**src/rtl/stl_uart_pkg.sv**
```systemverilog
// Shared STL UART definitions: packet geometry, FSM state encodings and
// debug counter limits used by both the host and the client.
package stl_uart_pkg;

   localparam int unsigned STL_PACKET_BYTES = 16;
   localparam int unsigned STL_PACKET_BITS  = 128;

   // Encodings are shared so debug_state decodes the same on both ends.
   typedef enum logic [1:0] {
      ST_IDLE    = 2'd0,
      ST_SEND    = 2'd1,
      ST_RECEIVE = 2'd2,
      ST_DELIVER = 2'd3
   } stl_state_t;

   localparam logic [7:0] DROP_COUNT_MAX = 8'hFF;

endpackage

```
**src/rtl/stl_timeout_timer.sv**
```systemverilog
// Idle-cycle timer. Counts ticks since the last clear and flags the tick on
// which the count reaches LIMIT, so the caller can act on that same edge.
// LIMIT = 0 disables the timer entirely.
module stl_timeout_timer #(
   parameter int unsigned LIMIT = 1_000_000
) (
   input  logic clk,
   input  logic reset,
   input  logic clear,
   input  logic tick,
   output logic expired
);

   localparam int unsigned W = (LIMIT > 0) ? $clog2(LIMIT + 1) : 1;
   localparam logic [W-1:0] LIMIT_VAL = W'(LIMIT);
   localparam logic [W-1:0] LAST_VAL  = (LIMIT > 0) ? W'(LIMIT - 1) : '0;

   logic [W-1:0] count_reg;

   // Count idle ticks; stop at LIMIT rather than wrapping.
   always_ff @(posedge clk) begin
      if (reset || clear) begin
         count_reg <= '0;
      end else if (tick && (count_reg != LIMIT_VAL)) begin
         count_reg <= count_reg + 1'b1;
      end
   end

   // Flag the tick that takes the count to LIMIT.
   always_comb begin
      expired = (LIMIT != 0) && tick && (count_reg == LAST_VAL);
   end

endmodule

```
**src/rtl/stl_uart_host.sv**
```systemverilog
// STL UART host: serializes a 128-bit request into bytes (LSB first),
// then reassembles a 16-byte reply into a 128-bit response, with an
// inter-byte timeout guarding against a silent far end.
module stl_uart_host
   import stl_uart_pkg::*;
#(
   parameter int unsigned CLOCK_FREQ     = 100_000_000,
   parameter int unsigned PACKET_SIZE    = 16,
   parameter int unsigned TIMEOUT_CYCLES = 1_000_000
) (
   input  logic                       clk,
   input  logic                       reset,
   input  logic                       req_valid,
   output logic                       req_ready,
   input  logic [STL_PACKET_BITS-1:0] req_data,
   output logic                       tx_valid,
   input  logic                       tx_ready,
   output logic [7:0]                 tx_data,
   input  logic                       rx_valid,
   output logic                       rx_ready,
   input  logic [7:0]                 rx_data,
   output logic                       resp_valid,
   input  logic                       resp_ready,
   output logic [STL_PACKET_BITS-1:0] resp_data,
   output logic                       resp_error,
   output logic [1:0]                 debug_state,
   output logic [4:0]                 debug_byte_count,
   output logic [7:0]                 debug_drop_count
);

   // A zero clock frequency is meaningless; treat it as "no timeout"
   // rather than timing against an undefined time base.
   localparam int unsigned TIMER_LIMIT = (CLOCK_FREQ > 0) ? TIMEOUT_CYCLES : 0;
   localparam logic [4:0]  LAST_BYTE   = 5'(PACKET_SIZE - 1);

   stl_state_t                 state_reg, state_next;
   logic [STL_PACKET_BITS-1:0] tx_shift_reg, tx_shift_next;
   logic [STL_PACKET_BITS-1:0] rx_buf_reg, rx_buf_next;
   logic [4:0]                 byte_count_reg, byte_count_next;
   logic                       resp_error_reg, resp_error_next;
   logic [7:0]                 drop_count_reg, drop_count_next;

   logic tx_fire;
   logic rx_fire;
   logic timer_clear;
   logic timer_tick;
   logic timer_expired;

   assign req_ready        = (state_reg == ST_IDLE);
   assign tx_valid         = (state_reg == ST_SEND);
   assign tx_data          = tx_shift_reg[7:0];
   assign rx_ready         = (state_reg != ST_DELIVER);
   assign resp_valid       = (state_reg == ST_DELIVER);
   assign resp_data        = rx_buf_reg;
   assign resp_error       = resp_error_reg;
   assign debug_state      = state_reg;
   assign debug_byte_count = byte_count_reg;
   assign debug_drop_count = drop_count_reg;

   assign tx_fire     = tx_valid && tx_ready;
   assign rx_fire     = rx_valid && rx_ready;
   // The timer only runs while awaiting reply bytes; any accepted byte restarts it.
   assign timer_tick  = (state_reg == ST_RECEIVE) && !rx_fire;
   assign timer_clear = (state_reg != ST_RECEIVE) || rx_fire;

   stl_timeout_timer #(
      .LIMIT(TIMER_LIMIT)
   ) u_timer (
      .clk    (clk),
      .reset  (reset),
      .clear  (timer_clear),
      .tick   (timer_tick),
      .expired(timer_expired)
   );

   // State and datapath registers; reset drops any partial packet.
   always_ff @(posedge clk) begin
      if (reset) begin
         state_reg      <= ST_IDLE;
         tx_shift_reg   <= '0;
         rx_buf_reg     <= '0;
         byte_count_reg <= '0;
         resp_error_reg <= 1'b0;
         drop_count_reg <= '0;
      end else begin
         state_reg      <= state_next;
         tx_shift_reg   <= tx_shift_next;
         rx_buf_reg     <= rx_buf_next;
         byte_count_reg <= byte_count_next;
         resp_error_reg <= resp_error_next;
         drop_count_reg <= drop_count_next;
      end
   end

   // Next-state, byte shifting and stray-byte accounting.
   always_comb begin
      state_next      = state_reg;
      tx_shift_next   = tx_shift_reg;
      rx_buf_next     = rx_buf_reg;
      byte_count_next = byte_count_reg;
      resp_error_next = resp_error_reg;
      drop_count_next = drop_count_reg;

      // Bytes arriving before the request has been fully sent are not part
      // of any reply; count them (saturating) and discard.
      if (rx_fire && ((state_reg == ST_IDLE) || (state_reg == ST_SEND)) &&
          (drop_count_reg != DROP_COUNT_MAX)) begin
         drop_count_next = drop_count_reg + 8'd1;
      end

      case (state_reg)
         ST_IDLE: begin
            if (req_valid) begin
               tx_shift_next   = req_data;
               byte_count_next = '0;
               state_next      = ST_SEND;
            end
         end
         ST_SEND: begin
            if (tx_fire) begin
               tx_shift_next   = tx_shift_reg >> 8;
               byte_count_next = byte_count_reg + 5'd1;
               if (byte_count_reg == LAST_BYTE) begin
                  rx_buf_next     = '0;
                  byte_count_next = '0;
                  state_next      = ST_RECEIVE;
               end
            end
         end
         ST_RECEIVE: begin
            // An arriving byte takes priority over an expiring timer.
            if (rx_fire) begin
               rx_buf_next     = {rx_data, rx_buf_reg[STL_PACKET_BITS-1:8]};
               byte_count_next = byte_count_reg + 5'd1;
               if (byte_count_reg == LAST_BYTE) begin
                  resp_error_next = 1'b0;
                  state_next      = ST_DELIVER;
               end
            end else if (timer_expired) begin
               rx_buf_next     = '0;
               resp_error_next = 1'b1;
               state_next      = ST_DELIVER;
            end
         end
         ST_DELIVER: begin
            if (resp_ready) begin
               state_next = ST_IDLE;
            end
         end
         default: begin
            state_next = ST_IDLE;
         end
      endcase
   end

endmodule

```
**config.mk**
```make
export PLATFORM = asap7
export DESIGN_NAME = stl_uart_host
export DESIGN_NICKNAME = d
export VERILOG_FILES = /design/src/rtl/stl_uart_pkg.sv /design/src/rtl/stl_timeout_timer.sv /design/src/rtl/stl_uart_host.sv
export SDC_FILE = /design/constraint.sdc
export NUM_CORES = 1
export LEC_CHECK = 0
export BUFFER_PORTS_ARGS = -buffer_cell BUFx2_ASAP7_75t_R
export CORE_MARGIN = 2
export CORE_UTILIZATION = 51
export CORNER = TC
export CTS_BUF_LIST = BUFx16f_ASAP7_75t_R
export CTS_CLUSTER_SIZE = 8
export DETAILED_ROUTE_END_ITERATION = 6
export PLACE_DENSITY = 0.8
export SYNTH_ARGS = -nofsm -noshare
export SYNTH_HDL_FRONTEND = slang
export SYNTH_SLANG_ARGS = --single-unit
```
**constraint.sdc**
```tcl
# times in ps, capacitances in fF
create_clock -name clk -period 260 [get_ports clk]
set_input_delay 26 -clock clk [delete_from_list [all_inputs] [get_ports clk]]
set_output_delay 26 -clock clk [all_outputs]
set_load 5 [all_outputs]
```
=== Yosys cells after proc, flatten, opt, wreduce, memory -nomap -nowiden ===
Index checks and enable logic that the tools add are counted.

* $add $sub $neg: 3
* Eq/ne operators: 17
* Multiplexer cells: 24
* Reduce and logical (&&, ||, !) cells: 21

{| class="wikitable"
|+ Operator list
! cell !! count
|-
| 128-bit two-way mux || 6
|-
| 128-bit case mux with 2 select lines || 2
|-
| 20-bit by 1-bit adder with 20-bit output (second input constant) || 1
|-
| 20-bit == test (second input constant) || 1
|-
| 5-bit two-way mux || 4
|-
| 20-bit inequality test (second input constant) || 1
|-
| 5-bit case mux with 3 select lines || 1
|-
| 2-bit two-way mux || 7
|-
| 8-bit by 1-bit adder with 8-bit output (second input constant) || 1
|-
| 2-bit by 1-bit inequality test with 1-bit output (second input constant) || 4
|-
| 2-bit inequality test (second input constant) || 4
|-
| 8-bit inequality test (second input constant) || 1
|-
| 2-bit case mux with 4 select lines || 1
|-
| 4-bit AND reduction || 2
|-
| 1-bit logical AND || 7
|-
| 3-bit AND reduction || 2
|-
| 6-bit AND reduction || 1
|-
| 2-bit nonzero test || 3
|-
| 5-bit by 1-bit adder with 5-bit output (second input constant) || 1
|-
| 5-bit by 4-bit == test with 1-bit output (second input constant) || 1
|-
| 2-bit == test (second input constant) || 2
|-
| 1-bit logical OR || 3
|-
| 1-bit two-way mux || 3
|-
| 3-bit by 2-bit inequality test with 1-bit output (second input constant) || 1
|-
| other kinds (5) || 5
|}

* Bits in registers: 292
* Input port bits: 142
* Word-level logic and storage cells: 72

=== Logic depth before layout (Yosys ltp) ===
Gate-level depths: netlist (run 1).

* Word-level depth: 8
* Depth in mapped cells: 7
* Mapped depth without buffers: 5

=== Modules after synthesis ===
From an unflattened synthesis (run 1), not the netlist that was laid out.

* Cells, all modules: 1404
* Area, all modules: 207.430 um2

{| class="wikitable"
|+ By module, submodules not included
! module !! instances !! cells an instance !! area each (um2)
|-
| stl_uart_host || 1 || 1286 || 192.033
|-
| stl_timeout_timer || 1 || 118 || 15.396
|}

=== Least setup slack after synthesis (run 1) ===
Ideal clock, no wire load.

* Path kind: reg2reg
* From: register state_reg[1] (netlist: debug_state[1])
* To: register rx_buf_reg[16] (netlist: resp_data[16])
* Data arrival time: 273.8 ps
* Data required time: 239.8 ps
* Slack: -33.9 ps
* Cell stages (with the launch flop): 8
* Buffers on the path: 3
* Clock period less this slack: 293.9 ps
* Cells stage by stage: DFFHQNx1 -> INVx1 -> AND3x1 -> BUFx2 -> BUFx3 -> BUFx2 -> AO21x1 -> AND3x2

* Cells in the longest elaborated chain, start to end: 7
* Elaborated cells on any way between the ends: 15
* Those cells by class: 6 x eq/ne; 2 x mux; 7 x reduce/logical

{| class="wikitable"
|+ Ends and longest elaborated chain
! element !! line !! RTL
|-
| start, declared || stl_uart_host.sv:36 || <nowiki>stl_state_t state_reg, state_next;</nowiki>
|-
| start signal, assigned || stl_uart_host.sv:86 || <nowiki>state_reg <= state_next;</nowiki>
|-
| 2-bit inequality test || stl_uart_host.sv:52 || <nowiki>assign rx_ready = (state_reg != ST_DELIVER);</nowiki>
|-
| 1-bit logical AND || stl_uart_host.sv:61 || <nowiki>assign rx_fire = rx_valid && rx_ready;</nowiki>
|-
| 1-bit logical NOT || stl_uart_host.sv:63 || <nowiki>assign timer_tick = (state_reg == ST_RECEIVE) && !rx_fire;</nowiki>
|-
| 1-bit logical AND || stl_uart_host.sv:63 ||
|-
| 1-bit logical AND || stl_timeout_timer.sv:31 || <nowiki>expired = (LIMIT != 0) && tick && (count_reg == LAST_VAL);</nowiki>
|-
| 3-bit inequality test (no line) || n/a ||
|-
| 4-bit AND reduction (no line) || n/a ||
|-
| end signal, assigned || stl_uart_host.sv:88 || <nowiki>rx_buf_reg <= rx_buf_next;</nowiki>
|-
| end, declared || stl_uart_host.sv:38 || <nowiki>logic [STL_PACKET_BITS-1:0] rx_buf_reg, rx_buf_next;</nowiki>
|}

Parallel ways exist; a longest one is shown, timed or not.
A chain may end at the register's enable or synchronous reset.

=== Worst setup path in the final report (run 1) ===
* From: register u_timer.count_reg[16]
* To: register rx_buf_reg[105] (netlist: resp_data[105])

* Cells in the longest elaborated chain, start to end: 4

{| class="wikitable"
|+ Ends and longest elaborated chain
! element !! line !! RTL
|-
| start, declared || stl_timeout_timer.sv:18 || <nowiki>logic [W-1:0] count_reg;</nowiki>
|-
| start signal, assigned || stl_timeout_timer.sv:25 || <nowiki>count_reg <= count_reg + 1'b1;</nowiki>
|-
| 20-bit == test || stl_timeout_timer.sv:31 ||
|-
| 1-bit logical AND || stl_timeout_timer.sv:31 ||
|-
| 3-bit inequality test (no line) || n/a ||
|-
| 4-bit AND reduction (no line) || n/a ||
|}

Every way passes these cells.

==> impl_results.md, run 1 <==
* Status: finished with violations
* Failing checks: setup timing
* Drt wl/cell at 2.65 µm
* Area grow syn2layout at 27.4%
* Total GRT Usage at 10.8%
* RSZ-0062 raised after global routing: yes
* Clock Latency Late Sink at 77 ps
* Fin util at 65.8%
* Netlist cell types at 31
* Worst-path cell chain: OR3x1 > OR4x1 > OR5x1 > BUFx6f > BUFx12f > AND3x1 > OA21x2
* Top cells by count, synth: DFFHQNx1 (292), INVx1 (170), BUFx2 (146)
* Top cells by area, synth: DFFHQNx1 (41%), AOI211x1 (10%), OA211x2 (6.8%)
* Area share of the largest cell type after synthesis at 40.9%
* Fin. Hold Viols at 0
* CP Capture Type: register
* Max-slew violation total from the final report at 0
* Core area at 402 µm²
* Final WS setup at -38.1 ps
* DR pass1 iterations at 4
* CP startpoint kind: register
* Comb pwr share at 15.5%
* Largest net degree at the start of global routing at 70
* CP required at 327 ps
* Maxcap violations at 0
* Slowest CP cell: DFFHQNx1
* Starting DRT DRC Count at 627
* Clock sink count at 292
* Critical Path AT at 365 ps
* Clock Skews at 8.72 ps
* Synthesized flop and latch total at 292
* Die height at 24.2 µm
* Cell area after synthesis at 208 µm²
* Reg power frac at 39.8%
* Initial Utilization at 51.7%
* Placed cells at 1952
* Kind of critical path: reg -> reg
* Placed inst area at 236 µm²
* Slew HR at 53.9%
* Final Cycle Share at 115%
* Final setup viols at 273
* Yosys warnings at 1
* Global-route wire length before repair at 8410 µm
* Drt via density at 8.09
* Fraction of layout cells with a size suffix above 1 at 46.4%
* Layout Nets at 2144
* Vias in the first global route at 15700
* Period minus WS final at 298 ps
* Slew @ Worst Pin at 147 ps
* GPL Wtd Cong at 0.580
* Tot Pwr at 3.83 mW
* DRT Wirelength at 5700 µm
* CP peak stage delay at 51 ps
* Power per cell area at 14400 mW/mm²
* DRC Markers at 0
* Clk network pwr share at 44.7%
* TritonCTS clock tree: done
* Pint at 2.88 mW
* Mean post-synth cell area at 0.135 µm²
* Min-Delay Path Class: in -> reg
* Max H-tree Level at 2
* Buf+Inv Stages, Crit Path at 2
* # port buffers at 297
* Total gr overflow at 0
* Top-count cell post-synth: DFFHQNx1
* Dpl hpwl at 3730 µm
* Synth Instances at 1538
* FP Rows at 74
* Leading area contributor after synthesis: DFFHQNx1
* Vias post-DR at 17400
* Maximum vdd drop at 0.00762 V
* Synth async-reset ratio at 0%
* Finished Layout Cells at 2151
* Critical path's top delay family: simple AND/OR/NAND/NOR gates
* Design area at 265 µm²
* Ports at 298
* Switching Fraction at 24.8%
* Maximum fanout along the worst path at 25
* Pre-CTS setup slack at -25.8 ps
* CTS clock-pin slew for the worst setup and hold paths at 10 ps
* Switching pwr at 949 µW
* Clk buf depth at 3
* Final antenna-violating net count at 0
* Primary FF master, synth: DFFHQNx1
* Synth Net Count at 1680
* Clk root buf: BUFx16f
* Sequential area share after synthesis at 40.9%
* ANT cells at 0
* Peak Freq at 3.35 GHz
* Pleak at 266 nW
* Die width at 24.2 µm
* Die ar. at 585 µm²
* Num CTS Buffers at 42
[metal layers]
metal / track usage [%] / wire length, µm
M2: 22.8 / 1820
M3: 22.1 / 2830
M4: 5.05 / 817
M5: 2.61 / 225
M6: 0 / 0
M7: 0 / 0
[final cells by class]
cell class                 count  area, µm²
clock buffer                  42       13.5
clock inverter                 3      0.773
fill                        1752        137
inverter                     171       7.58
multi-input combinational    910        102
sequential                   292       85.1
tap                          148       4.32
timing repair buffer         585       51.2
[worst reg2reg max path: cells and delay by family, from the launching register on]
kind                   cells  stage delay, ps
and+or+nand+nor            4             149
buffers and inverters      2              64
DFF                        1              51
AOI/OAI and AO/OA          1              23
[metrics by stage]
| stage | hold WS (ps) | setup TNS, ps |
|---|---|---|
| after detailed placement | 57.1 | -3520 |
| after global placement | 57.0 | -3232 |
| after CTS | 0.0145 | -5328 |
| after global routing | 1.27 | -8970 |
| after floorplan | 41.7 | -4084 |
| final | 3.94 | -6816 |
[power groups by stage]
stage / registers (mW) / logic (mW) / clock network (mW)
finish: 1.52 / 0.594 / 1.71
global route: 1.52 / 0.616 / 1.77
CTS: 1.52 / 0.545 / 1.72
detailed placement: 1.55 / 0.498 / 0
global placement: 1.55 / 0.495 / 0
floorplan: 1.54 / 0.391 / 0
[final timing paths]
| kind | start | endpoint | slack (ps) | cells after the start |
|---|---|---|---|---|
| worst max-delay path | u_timer.count_reg[16] | resp_data[105] | -38 | 7 |
| worst min-delay path | req_data[103] | tx_shift_reg[103] | 4 | 4 |
| worst max register to register | u_timer.count_reg[16] | resp_data[105] | -38 | 7 |
| worst min register to register | tx_shift_reg[92] | tx_shift_reg[92] | 58 | 1 |
[cells in the final DEF, fill, tap and decap left out, types with 2 or more instances in the layout]
| cell | synthesis | routed |
|---|---|---|
| OR5x1 | 8 | 8 |
| NAND2x2 | 1 | 2 |
| BUFx16f | 0 | 42 |
| BUFx4 | 0 | 3 |
| AO32x1 | 114 | 114 |
| AND2x4 | 1 | 2 |
| BUFx12f | 0 | 17 |
| INVx3 | 0 | 3 |
| AND2x2 | 23 | 21 |
| DFFHQNx1 | 292 | 292 |
| AO21x1 | 26 | 26 |
| XOR2x2 | 6 | 6 |
| AND3x2 | 20 | 20 |
| OA21x2 | 108 | 108 |
| OA211x2 | 122 | 122 |
| XNOR2x2 | 5 | 5 |
| BUFx3 | 3 | 74 |
| INVx1 | 170 | 168 |
| AOI211x1 | 121 | 121 |
| BUFx10 | 0 | 2 |
| NAND2x1 | 137 | 136 |
| OR3x1 | 20 | 20 |
| NOR2x1 | 7 | 7 |
| BUFx4f | 4 | 3 |
| AO221x1 | 24 | 24 |
| AND3x1 | 129 | 129 |
| OR2x2 | 7 | 7 |
| AOI21x1 | 5 | 5 |
| BUFx6f | 12 | 52 |
| BUFx2 | 146 | 434 |
| OR4x1 | 12 | 11 |
| OAI21x1 | 11 | 11 |
[logic make-up after synthesis]
logic type      count (synthesis)  share of synthesized area [%]
compound gates                532                           32.5
xor+xnor                       11                          0.848
simple gates                  367                           15.9
flops                         292                           40.9
buf+inv                       336                           9.91
[repair_timing]
item,CTS,global route
pin swaps,7,19
hold endpoints to repair,139,0
hold buffers,138,0
cloned,0,11
setup buffers,5,1
setup endpoints to repair,263,285
resized for setup,13,39
Power figures use the tool's default switching activity.
==> run 2, diff against run 1 <==
HOLD_SLACK_MARGIN = 8.0   (was unset)
==> run 2 against run 1 <==
  * The flow still finishes with violations (setup timing)
  * Setup slack gained 0.062 ps
  * Routed wire length grew 1.3%
  * Via count grew 1.3%
  * Design area grew 1.1%
  * Global-route usage grew 0.12 points
  * Hold slack gained 6.3 ps
  * Utilization grew 0.72 points
==> impl_results.md, run 2 (synthesis results as in run 1) <==
* Status: finished with violations
* Failing checks: setup timing
* Commonest non-fill, non-tap cell in the layout: BUFx2
* CTS clock-pin slew for the worst setup and hold paths at 10 ps
* Clock Skews at 9.76 ps
* Maximum vdd drop at 0.00761 V
* DR pass1 iterations at 4
* DRT Wirelength at 5770 µm
* Fin util at 66.6%
* Total GRT Usage at 10.9%
* Total gr overflow at 0
* CP Capture Type: register
* ANT cells at 0
* GPL Wtd Cong at 0.580
* Tot Pwr at 3.85 mW
* Worst-path cell chain: BUFx3 > AND2x4 > AO21x2 > AND2x6 > BUFx6f > BUFx12f > OA211x2 > AOI211x1
* Die height at 24.2 µm
* Worst hold stages at 5
* Ports at 298
* Vias in the first global route at 15800
* R2R cell count at 8
* Initial Utilization at 51.7%
* Fin. Hold Viols at 0
* Wl on M2 at 1860 µm
* Placed cells at 1952
* Drt wl/cell at 2.65 µm
* Pleak at 269 nW
* Clk root buf: BUFx16f
* Most frequent cells in the layout: BUFx2 (450), DFFHQNx1 (292), INVx1 (168)
* Dpl hpwl at 3730 µm
* Final setup viols at 276
* Clk buf depth at 3
* Die width at 24.2 µm
* Power per cell area at 14400 mW/mm²
* Filler Cell Count at 1727
* Worst Hold End: tx_shift_reg[1]
* # port buffers at 297
* CP startpoint kind: register
* Die ar. at 585 µm²
* M4 wire len at 808 µm
* WHS at 10.2 ps
* Vias post-DR at 17600
* Num CTS Buffers at 42
* Largest net degree at the start of global routing at 70
* Layout Nets at 2168
* Global-route wire length before repair at 8500 µm
* Starting DRT DRC Count at 631
* Max-slew violation total from the final report at 0
* Period minus WS final at 298 ps
* Slowest CP cell: DFFHQNx1
* Clock Latency Late Sink at 79 ps
* M3 WL at 2870 µm
* Area grow syn2layout at 28.8%
* Max H-tree Level at 2
* Kind of critical path: reg -> reg
* Final Cycle Share at 115%
* FP Rows at 74
* Critical Path AT at 349 ps
* Maximum fanout along the worst path at 9
* CP required at 311 ps
* Slew @ Worst Pin at 159 ps
* Maxcap violations at 0
* Slew HR at 50.3%
* Flop2flop setup slack at -38 ps
* RSZ-0062 raised after global routing: yes
* Min-Delay Path Class: in -> reg
* Hold Crit Start: req_data[1]
* DRC Markers at 0
* Core area at 402 µm²
* Fraction of layout cells with a size suffix above 1 at 47.1%
* R2R Path Start: debug_state[0]
* Drt via density at 8.11
* TritonCTS clock tree: done
* Clock sink count at 292
* Finished Layout Cells at 2175
* Final WS setup at -38.1 ps
* CP peak stage delay at 62 ps
* Worst reg2reg endpoint: tx_shift_reg[60]
* Final antenna-violating net count at 0
* Peak Freq at 3.35 GHz
## run 2: stage by stage
step / setup WS (ps) / TNS (ps) / cell area (µm²)
CTS: -29.8 / -5328 / 263
detailed placement: -25.8 / -3520 / 236
finish: -38.1 / -7273 / 268
global placement: -25.1 / -3232 / 236
floorplan: -29.3 / -4084 / 210
global route: -46.5 / -9615 / 268
## run 2: power breakdown
part	leakage (nW)	switching [mW]	internal, mW	total, mW
combinational	182	0.304	0.317	0.621
sequential	64.9	0.0543	1.47	1.52
clock	22.3	0.599	1.11	1.71
total	269	0.957	2.90	3.85
## run 2: layout make-up
| cell class | count | area [µm²] | share of cell area (%) |
|---|---|---|---|
| Multi-Input combinational cell | 911 | 103 | 38.3 |
| Sequential cell | 292 | 85.1 | 31.8 |
| Timing Repair Buffer | 608 | 54.0 | 20.1 |
| Clock buffer | 42 | 13.5 | 5.03 |
| Inverter | 171 | 7.58 | 2.83 |
| Tap cell | 148 | 4.32 | 1.61 |
| Clock inverter | 3 | 0.773 | 0.288 |
## run 2: worst max-delay path by stage
stage	cells past startpoint	startpoint	endpoint	slack [ps]
after floorplan	6	debug_byte_count[0]	resp_data[109]	-29
after global placement	5	debug_state[0]	resp_data[62]	-25
after detailed placement	7	debug_state[0]	debug_state[0]	-26
after CTS	7	u_timer.count_reg[16]	resp_data[22]	-30
after global routing	8	debug_state[0]	tx_shift_reg[64]	-47
final	8	debug_state[0]	tx_shift_reg[60]	-38
## run 2: critical path: cells and delay by family (launching register included)
family | cells | cell delay, ps
AO/OA/AOI/OAI | 3 | 83
buffers and inverters | 3 | 70
flip-flops | 1 | 62
AND/OR/NAND/NOR | 2 | 50
## run 2: what timing repair did
action                     in CTS  in global routing
resized for setup              13                 48
setup endpoints to repair     263                285
pin swaps                       7                  7
cloned                          0                 15
hold buffers                  154                  0
setup buffers                   5                  4
hold endpoints to repair      143                  0
## run 2: metal layers
metal  vias to the layer above  global-route usage [%]  part of all wire (%)
M1                        6528                       -                     -
M6                           0                       0                     0
M3                        1528                    22.3                    50
M7                           -                       0                     0
M2                        9336                    23.1                    32
M5                           0                    2.61                   3.9
M4                         248                    5.18                    14
